--- src/rtl/uart_rx_if.sv ---
// Serial-line side of the UART receiver: line and tick in, byte and status pulses out.
// The master modport is the driving side (line/tick source); slave is the receiver.
interface uart_rx_if #(
    parameter int DBIT = 8
);
    logic            i_rx;
    logic            i_s_tick;
    logic [DBIT-1:0] o_data;
    logic            o_rx_done;
    logic            o_frame_error;
    logic            o_busy;

    modport master (
        output i_rx, i_s_tick,
        input  o_data, o_rx_done, o_frame_error, o_busy
    );

    modport slave (
        input  i_rx, i_s_tick,
        output o_data, o_rx_done, o_frame_error, o_busy
    );
endinterface

--- src/rtl/uart_rx.sv ---
// 16x-oversampled UART receiver: start/DBIT data (LSB first)/stop, mid-bit sampling,
// one-cycle done or frame-error pulse per frame, BREAK state to ride out a held-low line.
module uart_rx #(
    parameter int DBIT    = 8,
    parameter int SB_TICK = 16
) (
    input logic       i_clk,
    input logic       i_reset,
    uart_rx_if.slave  bus
);
    // Stop-bit counting needs a fifth bit once it runs past 16 ticks.
    localparam int SW = (SB_TICK > 16) ? 5 : 4;

    typedef enum logic [2:0] {IDLE, START, DATA, STOP, BRK} state_t;

    state_t          state_q, state_n;
    logic [SW-1:0]   s_cnt_q, s_cnt_n;
    logic [2:0]      n_cnt_q, n_cnt_n;
    logic [DBIT-1:0] shift_q, shift_n;
    logic [DBIT-1:0] data_q, data_n;
    logic            done_q, done_n;
    logic            ferr_q, ferr_n;
    logic            busy;
    logic [1:0]      sync_q;
    logic            rx_s;

    always_ff @(posedge i_clk or negedge i_reset) begin
        if (!i_reset) sync_q <= 2'b11;
        else          sync_q <= {sync_q[0], bus.i_rx};
    end
    assign rx_s = sync_q[1];

    always_ff @(posedge i_clk or negedge i_reset) begin
        if (!i_reset) begin
            state_q <= IDLE;
            s_cnt_q <= '0;
            n_cnt_q <= '0;
            shift_q <= '0;
            data_q  <= '0;
            done_q  <= 1'b0;
            ferr_q  <= 1'b0;
        end else begin
            state_q <= state_n;
            s_cnt_q <= s_cnt_n;
            n_cnt_q <= n_cnt_n;
            shift_q <= shift_n;
            data_q  <= data_n;
            done_q  <= done_n;
            ferr_q  <= ferr_n;
        end
    end

    always_comb begin
        state_n = state_q;
        s_cnt_n = s_cnt_q;
        n_cnt_n = n_cnt_q;
        shift_n = shift_q;
        data_n  = data_q;
        done_n  = 1'b0;
        ferr_n  = 1'b0;
        unique case (state_q)
            IDLE: begin
                if (!rx_s) begin
                    state_n = START;
                    s_cnt_n = '0;
                end
            end
            START: begin
                if (bus.i_s_tick) begin
                    if (s_cnt_q == SW'(7)) begin
                        s_cnt_n = '0;
                        n_cnt_n = '0;
                        state_n = rx_s ? IDLE : DATA;
                    end else begin
                        s_cnt_n = s_cnt_q + 1'b1;
                    end
                end
            end
            DATA: begin
                if (bus.i_s_tick) begin
                    if (s_cnt_q == SW'(15)) begin
                        s_cnt_n = '0;
                        shift_n = {rx_s, shift_q[DBIT-1:1]};
                        if (n_cnt_q == 3'(DBIT-1)) state_n = STOP;
                        else                       n_cnt_n = n_cnt_q + 1'b1;
                    end else begin
                        s_cnt_n = s_cnt_q + 1'b1;
                    end
                end
            end
            STOP: begin
                if (bus.i_s_tick) begin
                    if (s_cnt_q == SW'(SB_TICK-1)) begin
                        s_cnt_n = '0;
                        if (rx_s) begin
                            data_n  = shift_q;
                            done_n  = 1'b1;
                            state_n = IDLE;
                        end else begin
                            ferr_n  = 1'b1;
                            state_n = BRK;
                        end
                    end else begin
                        s_cnt_n = s_cnt_q + 1'b1;
                    end
                end
            end
            BRK: begin
                if (rx_s) state_n = IDLE;
            end
            default: state_n = IDLE;
        endcase
    end

    always_comb begin
        busy = (state_q != IDLE);
    end

    assign bus.o_data        = data_q;
    assign bus.o_rx_done     = done_q;
    assign bus.o_frame_error = ferr_q;
    assign bus.o_busy        = busy;
endmodule

--- src/flat_wrapper.sv ---
// flat-port wrapper written by rule: the top's interface ports become plain ports
module uart_rx_flat 
#(
    parameter int DBIT    = 8,
    parameter int SB_TICK = 16
)
  (i_clk, i_reset, bus_i_rx, bus_i_s_tick, bus_o_data, bus_o_rx_done, bus_o_frame_error, bus_o_busy);
  uart_rx_if #(.DBIT(DBIT)) bus_i ();
  input logic i_clk;
  input logic i_reset;
  input wire logic [$bits(bus_i.i_rx)-1:0] bus_i_rx;
  input wire logic [$bits(bus_i.i_s_tick)-1:0] bus_i_s_tick;
  output wire logic [$bits(bus_i.o_data)-1:0] bus_o_data;
  output wire logic [$bits(bus_i.o_rx_done)-1:0] bus_o_rx_done;
  output wire logic [$bits(bus_i.o_frame_error)-1:0] bus_o_frame_error;
  output wire logic [$bits(bus_i.o_busy)-1:0] bus_o_busy;
  assign bus_i.i_rx = bus_i_rx;
  assign bus_i.i_s_tick = bus_i_s_tick;
  assign bus_o_data = bus_i.o_data;
  assign bus_o_rx_done = bus_i.o_rx_done;
  assign bus_o_frame_error = bus_i.o_frame_error;
  assign bus_o_busy = bus_i.o_busy;
  uart_rx #(.DBIT(DBIT), .SB_TICK(SB_TICK)) u_core (.i_clk(i_clk), .i_reset(i_reset), .bus(bus_i));
endmodule
--- config.mk ---
export PLATFORM = ihp-sg13g2
export DESIGN_NAME = uart_rx_flat
export DESIGN_NICKNAME = d
export VERILOG_FILES = /design/src/rtl/uart_rx_if.sv /design/src/rtl/uart_rx.sv /design/src/flat_wrapper.sv
export SDC_FILE = /design/constraint.sdc
export NUM_CORES = 1
export LEC_CHECK = 0
export ABC_AREA = 1
export BUFFER_PORTS_ARGS = -buffer_cell sg13g2_buf_2
export CORE_MARGIN = 30
export CORE_UTILIZATION = 60
export DETAILED_ROUTE_END_ITERATION = 6
export HOLD_SLACK_MARGIN = 0.06
export PLACE_DENSITY = 0.84
export SLEW_MARGIN = 30
export SYNTH_ARGS = -nofsm -noshare
export SYNTH_HDL_FRONTEND = slang
export SYNTH_SLANG_ARGS = --single-unit
--- constraint.sdc ---
create_clock -name i_clk -period 3.08 [get_ports i_clk]
set_clock_uncertainty 0.2 [all_clocks]
set_input_delay 0 -clock i_clk [delete_from_list [all_inputs] [get_ports i_clk]]
set_output_delay 0 -clock i_clk [all_outputs]
set_load 0.03 [all_outputs]
==> impl_metrics.py, run 1 <==
metrics = {
    "status": {
        "outcome": "finished, final reports clean",
    },
    "routing": {
        "drtIter0Drc": 59,
        "wl_per_cell_um": 20.79,
        "dr.pass1.iters": 4,
        "ant_nets": 0,
        "num_vias": 1056,
        "wl_um": 3887,
        "drcViolationCount": 0,
        "vias_per_cell": 5.647,
    },
    "power": {
        "p_leak_uw": 0.09676,
        "ir_drop_uv": 2819,
        "power_density_nw_per_um2": 334.9,
        "total_power_uw": 935.3,
    },
    "yosys": {
        "ys_warn_count": 1,
        "synth_comb_area_leader": "simple AND/OR/NAND/NOR gates",
        "ys_top_cells_by_area": "dfrbpq_1, nand2_1, o21ai_1, inv_1, nand3_1",
        "avgSynthCellArea_um2": 16.50,
        "synthCells": 152,
        "yosysTopAreaCell": "dfrbpq_1",
        "ys_types": 18,
        "muxShareOfSynthArea": 0,
        "synth_compound_area_frac": 0.1085,
        "synthTopCellsByCount": "nand2_1, dfrbpq_1, o21ai_1",
        "synth_seq_cells": 30,
        "synth-xor-area-share": 0.005789,
        "synth_nets": 156,
        "synth.top_cell.area_share": 0.5861,
        "synth.most_common_cell": "nand2_1",
        "seq_area_frac_synth": 0.5861,
        "synth_area_um2": 2508,
        "yosys.area_share.simple": 0.2236,
        "synthFlopType": "dfrbpq_1",
    },
    "floorplan": {
        "n_tap_cell": 0,
        "core_area_um2": 4133,
        "dieArea_um2": 15540,
        "io_pins": 15,
        "die_x_um": 124.6,
        "rows": 17,
        "initial_core_util": 0.6067,
        "die_h_um": 124.6,
    },
    "worst_setup_path": {
        "r2r_setup_slack_ns": 1.70,
        "cp.required_ns": 2.97,
        "r2r-start": "u_core.s_cnt_q[0]",
        "crit_path_end_kind": "register",
        "critPathLaunchType": "register",
        "reg2reg_depth": 5,
        "crit_slowest_cell": "dfrbpq_1",
        "rr_endpoint": "u_core.bus.o_data[6]",
        "cp.arrival_ns": 1.27,
        "path_common_cell": "nand3_1",
        "critical_path_class": "reg -> reg",
        "cp_max_fo": 8,
        "crit_family": "simple AND/OR/NAND/NOR gates",
        "critPathMaxStageDelay_ns": 0.23,
        "path_buf_inv": 1,
        "path_cells": "nand3_1, nor3_2, nand3_1, buf_1, o21ai_1",
        "crit_start": "u_core.s_cnt_q[0]",
    },
    "grt": {
        "grt_overflow": 0,
        "track_usage": 0.03653,
        "grt_pass1_vias": 1103,
        "antenna_found_initial": 0,
        "grt_first_pass_wirelength_um": 6364,
        "grt_max_degree": 9,
    },
    "cts": {
        "clock_latency_ns": 0.22,
        "ctsHoldBuffers": 5,
        "cts_made_buffers": 9,
        "clk_pin_slew_ns": 0.05,
        "cts_buffer_depth": 2,
        "cts_resized": 0,
        "numClockSinks": 30,
        "postCtsSetupBuffers": 0,
        "root_buffer": "buf_2",
        "htree_levels": 3,
        "cts_tree": "done",
    },
    "cells_and_area": {
        "fin_nets": 191,
        "syn2layout_area_growth_pct": 11.36,
        "num_antenna_cells": 0,
        "layout-drive-gt1-share": 0.1658,
        "num-fill-cells": 202,
    },
    "job": {
        "max-cap-violations": 0,
    },
    "sta": {
        "max_freq_mhz": 727.1,
        "slew-limit-headroom": 0.9029,
        "finalSetupTns_ns": 0,
        "setup_viol_count_final": 0,
        "drv_slew": 0,
        "drv_fanout": 0,
        "tightest_slew_ns": 0.2434,
        "rsz0062_at_grt": "no",
        "finalHoldViolCount": 0,
        "finalCriticalPeriod_ns": 1.375,
        "period_share": 0.4465,
        "fin_ws_ns": 1.705,
    },
    "place": {
        "port_buffers": 14,
        "pre_cts_slack_ns": 1.745,
        "dp.final_hpwl_um": 2971,
        "place.gp.congestion": 0.4817,
    },
    "min_path": {
        "min_path_type": "reg -> reg",
        "whs_path_depth": 2,
        "hold_start": "u_core.bus.o_data[4]",
        "hold-path-endpoint": "u_core.bus.o_data[4]",
    },
}
[cell type report]
class,count,area (um2),area share
multi-input combinational,98,847.3,0.3034
inverter,21,116.1,0.04159
clock buffer,9,81.65,0.02924
clock inverter,2,10.89,0.003899
sequential,30,1470,0.5263
timing repair buffer,27,266.7,0.09552
[worst max-delay path by stage]
stage	depth (start not counted)	endpoint
after floorplan	6	u_core.s_cnt_q[2]
after global placement	5	u_core.bus.o_data[5]
after CTS	5	u_core.bus.o_data[6]
after global routing	5	u_core.bus.o_data[6]
final	5	u_core.bus.o_data[6]
after detailed placement	5	u_core.bus.o_data[6]
[cell usage in the layout, fill, tap and decap left out, drive strengths merged, types with 3 or more instances in the layout]
| cell type | instances |
|---|---|
| nand2 | 39 |
| buf | 31 |
| dfrbpq | 30 |
| o21ai | 25 |
| inv | 23 |
| nand3 | 12 |
| a21oi | 5 |
| dlygate4sd3 | 5 |
| nor2 | 5 |
| nor2b | 4 |
| nand2b | 3 |
| nor3 | 3 |
[registers in the layout, summed over array words and instances, names as in the netlist]
signal                    cells
u_core.bus.o_data             8
u_core.bus.o_frame_error      1
u_core.bus.o_rx_done          1
u_core.n_cnt_q                3
u_core.s_cnt_q                4
u_core.shift_q                8
u_core.state_q                3
u_core.sync_q                 2
[layer usage]
metal | routed length [um] | global-route usage | share of wire
Metal5 | 0 | 0 | 0
Metal4 | 53 | 0 | 0.014
Metal3 | 1585 | 0.05553 | 0.41
Metal2 | 2248 | 0.09514 | 0.58
[tightest hold or removal path, delay by kind of cell (launching register included)]
kind / cells / cell delay, ns
AO/OA/AOI/OAI: 1 / 0.04
AND/OR/NAND/NOR: 1 / 0.04
flip-flops: 1 / 0.19
[through the flow]
stage,hold slack [ns],cell area (um2),util,std cells
final,0.09574,2792,0.6756,187
after global routing,0.1134,2792,0.6756,187
after CTS,0.09549,2792,0.6756,187
after detailed placement,-0.07089,2618,0.6335,171
after global placement,-0.08923,2618,0.6335,171
after floorplan,-0.1492,2508,-,152
[cells by family after synthesis]
family,count (synthesis)
compound gates,30
xor+xnor,1
buf+inv,24
flops,30
simple gates,67
[power breakdown]
group	internal, uW	total [uW]	switching, uW
registers	584	615	30.4
clock network	59.1	142	83.2
logic	68.8	178	109
No activity file was read; power rests on OpenSTA's default activity.
==> run 2: changes to the inputs <==
--- a/config.mk
+++ b/config.mk
@@ -8,10 +8,10 @@
 export ABC_AREA = 1
 export BUFFER_PORTS_ARGS = -buffer_cell sg13g2_buf_2
 export CORE_MARGIN = 30
-export CORE_UTILIZATION = 60
+export CORE_UTILIZATION = 51
 export DETAILED_ROUTE_END_ITERATION = 6
 export HOLD_SLACK_MARGIN = 0.06
-export PLACE_DENSITY = 0.84
+export PLACE_DENSITY = 0.76
 export SLEW_MARGIN = 30
 export SYNTH_ARGS = -nofsm -noshare
 export SYNTH_HDL_FRONTEND = slang
==> constraint.sdc (replaced) <==
create_clock -name i_clk -period 1.2 [get_ports i_clk]
set_clock_uncertainty 0.2 [all_clocks]
set_input_delay 0 -clock i_clk [delete_from_list [all_inputs] [get_ports i_clk]]
set_output_delay 0 -clock i_clk [all_outputs]
set_load 0.03 [all_outputs]
==> run 2 against run 1 <==
Against the previous run: the flow now finishes with violations (negative setup slack); maximum frequency increased by 13%; non-clock buffer count is 30 higher; first-iteration DRC count increased by 44%; combinational power rose to 3.9 times the previous value; sequential power rose to 2.6 times the previous value; clock power grew to 3.5 times the previous value; design area is 13% higher; global-route usage is 0.16 points lower; critical endpoint is now u_core.n_cnt_q[0]; largest power group unchanged.
==> impl_metrics.py, run 2 (synthesis results as in run 1) <==
metrics = {
    "power": {
        "ir_drop_uv": 6118,
        "total_power_uw": 2788,
        "power_density_nw_per_um2": 880.0,
        "p_leak_uw": 0.1170,
    },
    "worst_setup_path": {
        "crit_path_end_kind": "register",
        "reg2reg_depth": 9,
        "rr_endpoint": "u_core.n_cnt_q[0]",
        "cp.required_ns": 1.08,
        "cp_max_fo": 6,
        "critPathLaunchType": "register",
        "cp.arrival_ns": 1.09,
        "r2r-start": "u_core.s_cnt_q[0]",
        "cp-endpoint": "u_core.n_cnt_q[0]",
        "crit_start": "u_core.s_cnt_q[0]",
        "critical_path_class": "reg -> reg",
        "r2r_setup_slack_ns": -0.01,
    },
    "routing": {
        "num_vias": 1249,
        "route.metal4.wl_um": 181,
        "routed.top_layer": "Metal4",
        "drcViolationCount": 0,
        "wl_metal2_um": 2522,
        "dr.pass1.iters": 4,
        "ant_nets": 0,
        "dr_wl_metal3_um": 1890,
        "wl_um": 4594,
        "vias_per_cell": 5.756,
        "wl_per_cell_um": 21.17,
        "drtIter0Drc": 85,
    },
    "status": {
        "violations": "negative setup slack",
        "outcome": "finished with violations",
    },
    "grt": {
        "antenna_found_initial": 0,
        "grt_first_pass_wirelength_um": 6609,
        "grt_max_degree": 9,
        "grt_overflow": 0,
        "grt_pass1_vias": 1133,
        "track_usage": 0.03490,
    },
    "cells_and_area": {
        "syn2layout_area_growth_pct": 26.34,
        "layout-drive-gt1-share": 0.2765,
        "num_antenna_cells": 0,
        "fin_area_um2": 3168,
        "final_cell_mix": "buf_1, nand2_1, o21ai_1",
        "seq_area_um2": 1481,
        "fin_nets": 221,
        "final_common_cell": "buf_1",
        "num-fill-cells": 235,
        "multi_input_area_um2": 890.9,
    },
    "floorplan": {
        "dieArea_um2": 16930,
        "initial_core_util": 0.5295,
        "n_tap_cell": 0,
        "die_x_um": 130.1,
        "io_pins": 15,
        "die_h_um": 130.1,
        "core_area_um2": 4736,
        "rows": 18,
    },
    "min_path": {
        "hold_start": "u_core.bus.o_data[7]",
        "min_path_type": "reg -> reg",
    },
    "place": {
        "port_buffers": 14,
        "dp.final_hpwl_um": 3018,
        "dpl_cell_area_um2": 2691,
        "place.gp.congestion": 0.4788,
    },
    "sta": {
        "setup_viol_count_final": 3,
        "rsz0062_at_grt": "yes",
        "drv_slew": 0,
        "fin_ws_ns": -0.01453,
        "drv_fanout": 0,
        "slew-limit-headroom": 0.8978,
        "tightest_slew_ns": 0.2564,
        "period_share": 1.012,
        "finalCriticalPeriod_ns": 1.215,
        "finalHoldViolCount": 0,
        "max_freq_mhz": 823.4,
    },
    "cts": {
        "cts_buffer_depth": 2,
        "htree_levels": 3,
        "clk_pin_slew_ns": 0.04,
        "root_buffer": "buf_4",
        "cts_tree": "done",
        "clock_latency_ns": 0.21,
        "numClockSinks": 30,
        "cts_made_buffers": 9,
    },
    "job": {
        "max-cap-violations": 0,
    },
}
[run 2: changes by cell type in the layout (fill, tap and decap cells not counted), sizes merged]
cell / previous run / this run
buf: 31 / 61
[run 2: through the flow]
step / worst slack (ns) / instances / hold WS (ns) / TNS (ns) / util
3_3_place_gp: -0.0002702 / 179 / -0.09116 / -0.0002702 / 0.5682
4_1_cts: -0.01101 / 199 / 0.09362 / -0.01956 / 0.6241
3_5_place_dp: -0.04491 / 179 / -0.09133 / -0.1406 / 0.5682
5_1_grt: -0.07915 / 217 / 0.1090 / -1.211 / 0.6690
2_1_floorplan: 0.06163 / 152 / -0.1492 / 0 / -
6_report: -0.01453 / 217 / 0.08959 / -0.02173 / 0.6690
[run 2: worst min-delay path by stage]
stage               slack, ns  depth (start not counted)                   end
floorplan               -0.15                          1      u_core.sync_q[0]
global placement        -0.09                          2      u_core.sync_q[0]
detailed placement      -0.09                          2      u_core.sync_q[0]
CTS                      0.09                          2     u_core.shift_q[4]
global route             0.11                          2  u_core.bus.o_data[6]
finish                   0.09                          2  u_core.bus.o_data[7]
[run 2: critical path, stage by stage, from the launching register on]
cell	delay, ns
dfrbpq_2	0.19
buf_2	0.08
nand2_2	0.06
nor2b_2	0.10
nand2_2	0.07
nand2_2	0.04
nand2_2	0.07
inv_2	0.04
nand2_2	0.11
o21ai_1	0.12
[run 2: repair_timing]
item	CTS	global route
hold endpoints to repair	33	0
endpoints found under the setup margin	9	24
pin swaps	5	18
resized for setup	6	20
hold buffers	5	0
setup buffers	4	18
[run 2: where the power goes]
group / internal, uW / switching, uW / total, uW
Combinational: 293 / 396 / 689
Sequential: 1520 / 77.5 / 1600
Clock: 278 / 222 / 501
Total: 2090 / 696 / 2790
[run 2: layer usage]
layer	global-route usage	vias up
Metal5	0	-
Metal4	0	0
Metal3	0.05419	45
Metal2	0.08942	557
Metal1	-	647
[run 2: layout make-up]
class,count,area share
sequential,30,0.4674
clock buffer,9,0.04124
clock inverter,2,0.003436
multi-input combinational,98,0.2812
inverter,21,0.03895
timing repair buffer,57,0.1678
==> run 3: changes to the inputs <==
==> constraint.sdc (replaced) <==
create_clock -name i_clk -period 1.2 [get_ports i_clk]
set_clock_uncertainty 0.2 [all_clocks]
set_input_delay 0.12 -clock i_clk [delete_from_list [all_inputs] [get_ports i_clk]]
set_output_delay 0.12 -clock i_clk [all_outputs]
set_load 0.03 [all_outputs]
==> run 3 against run 2 <==
Against the previous run: cell count down 0.46%; register-to-register slack about the same; combinational power up 1%; core utilization down 0.11 points; largest cell class unchanged; the flow still finishes with violations (negative setup slack); wire length up 4.6%; count of clock-buffer cells in the layout unchanged; die area unchanged; setup slack better by 0.0018 ns.
==> impl_metrics.py, run 3 (synthesis results as in run 1) <==
metrics = {
    "sta": {
        "finalHoldViolCount": 0,
        "finalCriticalPeriod_ns": 1.213,
        "drv_slew": 0,
        "setup_viol_count_final": 4,
        "rsz0062_at_grt": "yes",
        "period_share": 1.011,
        "drv_fanout": 0,
        "tightest_slew_ns": 0.2420,
        "whs_ns": 0.08963,
        "slew-limit-headroom": 0.9035,
        "max_freq_mhz": 824.6,
        "fin_ws_ns": -0.01274,
    },
    "routing": {
        "drtIter0Drc": 116,
        "num_vias": 1283,
        "route.metal4.wl_um": 370,
        "vias_per_cell": 5.940,
        "ant_nets": 0,
        "wl_metal2_um": 2566,
        "drcViolationCount": 0,
        "wl_per_cell_um": 22.25,
        "dr.pass1.iters": 4,
        "wl_um": 4805,
        "dr_wl_metal3_um": 1868,
    },
    "worst_setup_path": {
        "r2r-start": "u_core.s_cnt_q[0]",
        "r2r_setup_slack_ns": -0.01,
        "critPathLaunchType": "register",
        "crit_start": "u_core.s_cnt_q[0]",
        "cp.arrival_ns": 1.10,
        "rr_endpoint": "u_core.shift_q[1]",
        "cp.required_ns": 1.08,
        "reg2reg_depth": 6,
        "cp_max_fo": 8,
        "critical_path_class": "reg -> reg",
        "crit_path_end_kind": "register",
    },
    "power": {
        "power_density_nw_per_um2": 885.4,
        "p_leak_uw": 0.1175,
        "total_power_uw": 2800,
        "ir_drop_uv": 6840,
    },
    "cts": {
        "cts_tree": "done",
        "clock_latency_ns": 0.21,
        "cts_buffer_depth": 2,
        "clk_pin_slew_ns": 0.04,
        "root_buffer": "buf_4",
        "numClockSinks": 30,
        "htree_levels": 3,
        "cts_made_buffers": 9,
    },
    "floorplan": {
        "io_pins": 15,
        "core_area_um2": 4736,
        "n_tap_cell": 0,
        "die_x_um": 130.1,
        "rows": 18,
        "dieArea_um2": 16930,
        "die_h_um": 130.1,
        "initial_core_util": 0.5295,
    },
    "place": {
        "place.gp.congestion": 0.4788,
        "pre_cts_slack_ns": -0.04491,
        "dp.final_hpwl_um": 3018,
        "port_buffers": 14,
    },
    "grt": {
        "grt_first_pass_wirelength_um": 6811,
        "track_usage": 0.03600,
        "grt_pass1_vias": 1153,
        "grt_overflow": 0,
        "grt_max_degree": 9,
        "antenna_found_initial": 0,
    },
    "cells_and_area": {
        "syn2layout_area_growth_pct": 26.12,
        "num_antenna_cells": 0,
        "final_cell_mix": "nand2_1, buf_1, o21ai_1",
        "fin_nets": 220,
        "num-fill-cells": 233,
        "layout-drive-gt1-share": 0.2824,
    },
    "min_path": {
        "whs_path_depth": 2,
        "hold_start": "u_core.bus.o_data[7]",
        "hold-path-endpoint": "u_core.bus.o_data[7]",
        "min_path_type": "reg -> reg",
    },
    "status": {
        "outcome": "finished with violations",
        "violations": "negative setup slack",
    },
    "job": {
        "max-cap-violations": 0,
    },
}
## run 3: cell types whose count changed in the layout (fill, tap and decap cells not counted), sizes merged
cell,delta
buf,-1
## run 3: cell type report
type | instances | area (um2) | area share
Sequential cell | 30 | 1484 | 0.4693
Multi-Input combinational cell | 98 | 889.1 | 0.2811
Timing Repair Buffer | 56 | 524.4 | 0.1658
Clock buffer | 9 | 130.6 | 0.04131
Inverter | 21 | 123.4 | 0.03901
Clock inverter | 2 | 10.89 | 0.003442
## run 3: what timing repair did
item                                    in CTS  in global routing
endpoints found under the setup margin       9                 24
gates resized for setup                      6                 21
pin swaps                                    5                 16
hold buffers                                 5                  0
endpoints found under the hold margin        9                  0
gates cloned                                 0                  0
setup buffers                                4                 17
## run 3: layer usage
metal | part of all wire | vias up | track usage
Metal5 | 0 | - | 0
Metal4 | 0.077 | 0 | 0
Metal3 | 0.39 | 63 | 0.05501
Metal2 | 0.53 | 577 | 0.09339
Metal1 | - | 643 | -
## run 3: how the worst max path moves through the flow
stage / depth (start not counted) / endpoint / slack, ns
final: 6 / u_core.shift_q[1] / -0.01
after CTS: 5 / u_core.bus.o_data[1] / -0.01
after global placement: 8 / u_core.state_q[0] / -0.0003
after floorplan: 6 / u_core.s_cnt_q[2] / 0.06
after detailed placement: 6 / u_core.n_cnt_q[0] / -0.04
after global routing: 6 / u_core.bus.o_data[1] / -0.08
## run 3: stage by stage
stage / instances / instance area (um2) / TNS, ns / utilization
5_1_grt: 216 / 3163 / -0.9975 / 0.6678
3_3_place_gp: 179 / 2691 / -0.0002702 / 0.5682
6_report: 216 / 3163 / -0.02822 / 0.6678
3_5_place_dp: 179 / 2691 / -0.1406 / 0.5682
4_1_cts: 199 / 2956 / -0.01956 / 0.6241
2_1_floorplan: 152 / 2511 / 0 / -
## run 3: critical path: stages, from the launching register on
cell and delay, ns:
dfrbpq_2 0.20, nand3_1 0.13, nor3_2 0.12, buf_2 0.13
nand2_2 0.10, buf_4 0.12, o21ai_1 0.09
## run 3: power by group
group / switching, uW / internal, uW
sequential: 76.7 / 1520
combinational: 406 / 291
clock: 224 / 278
total: 707 / 2090
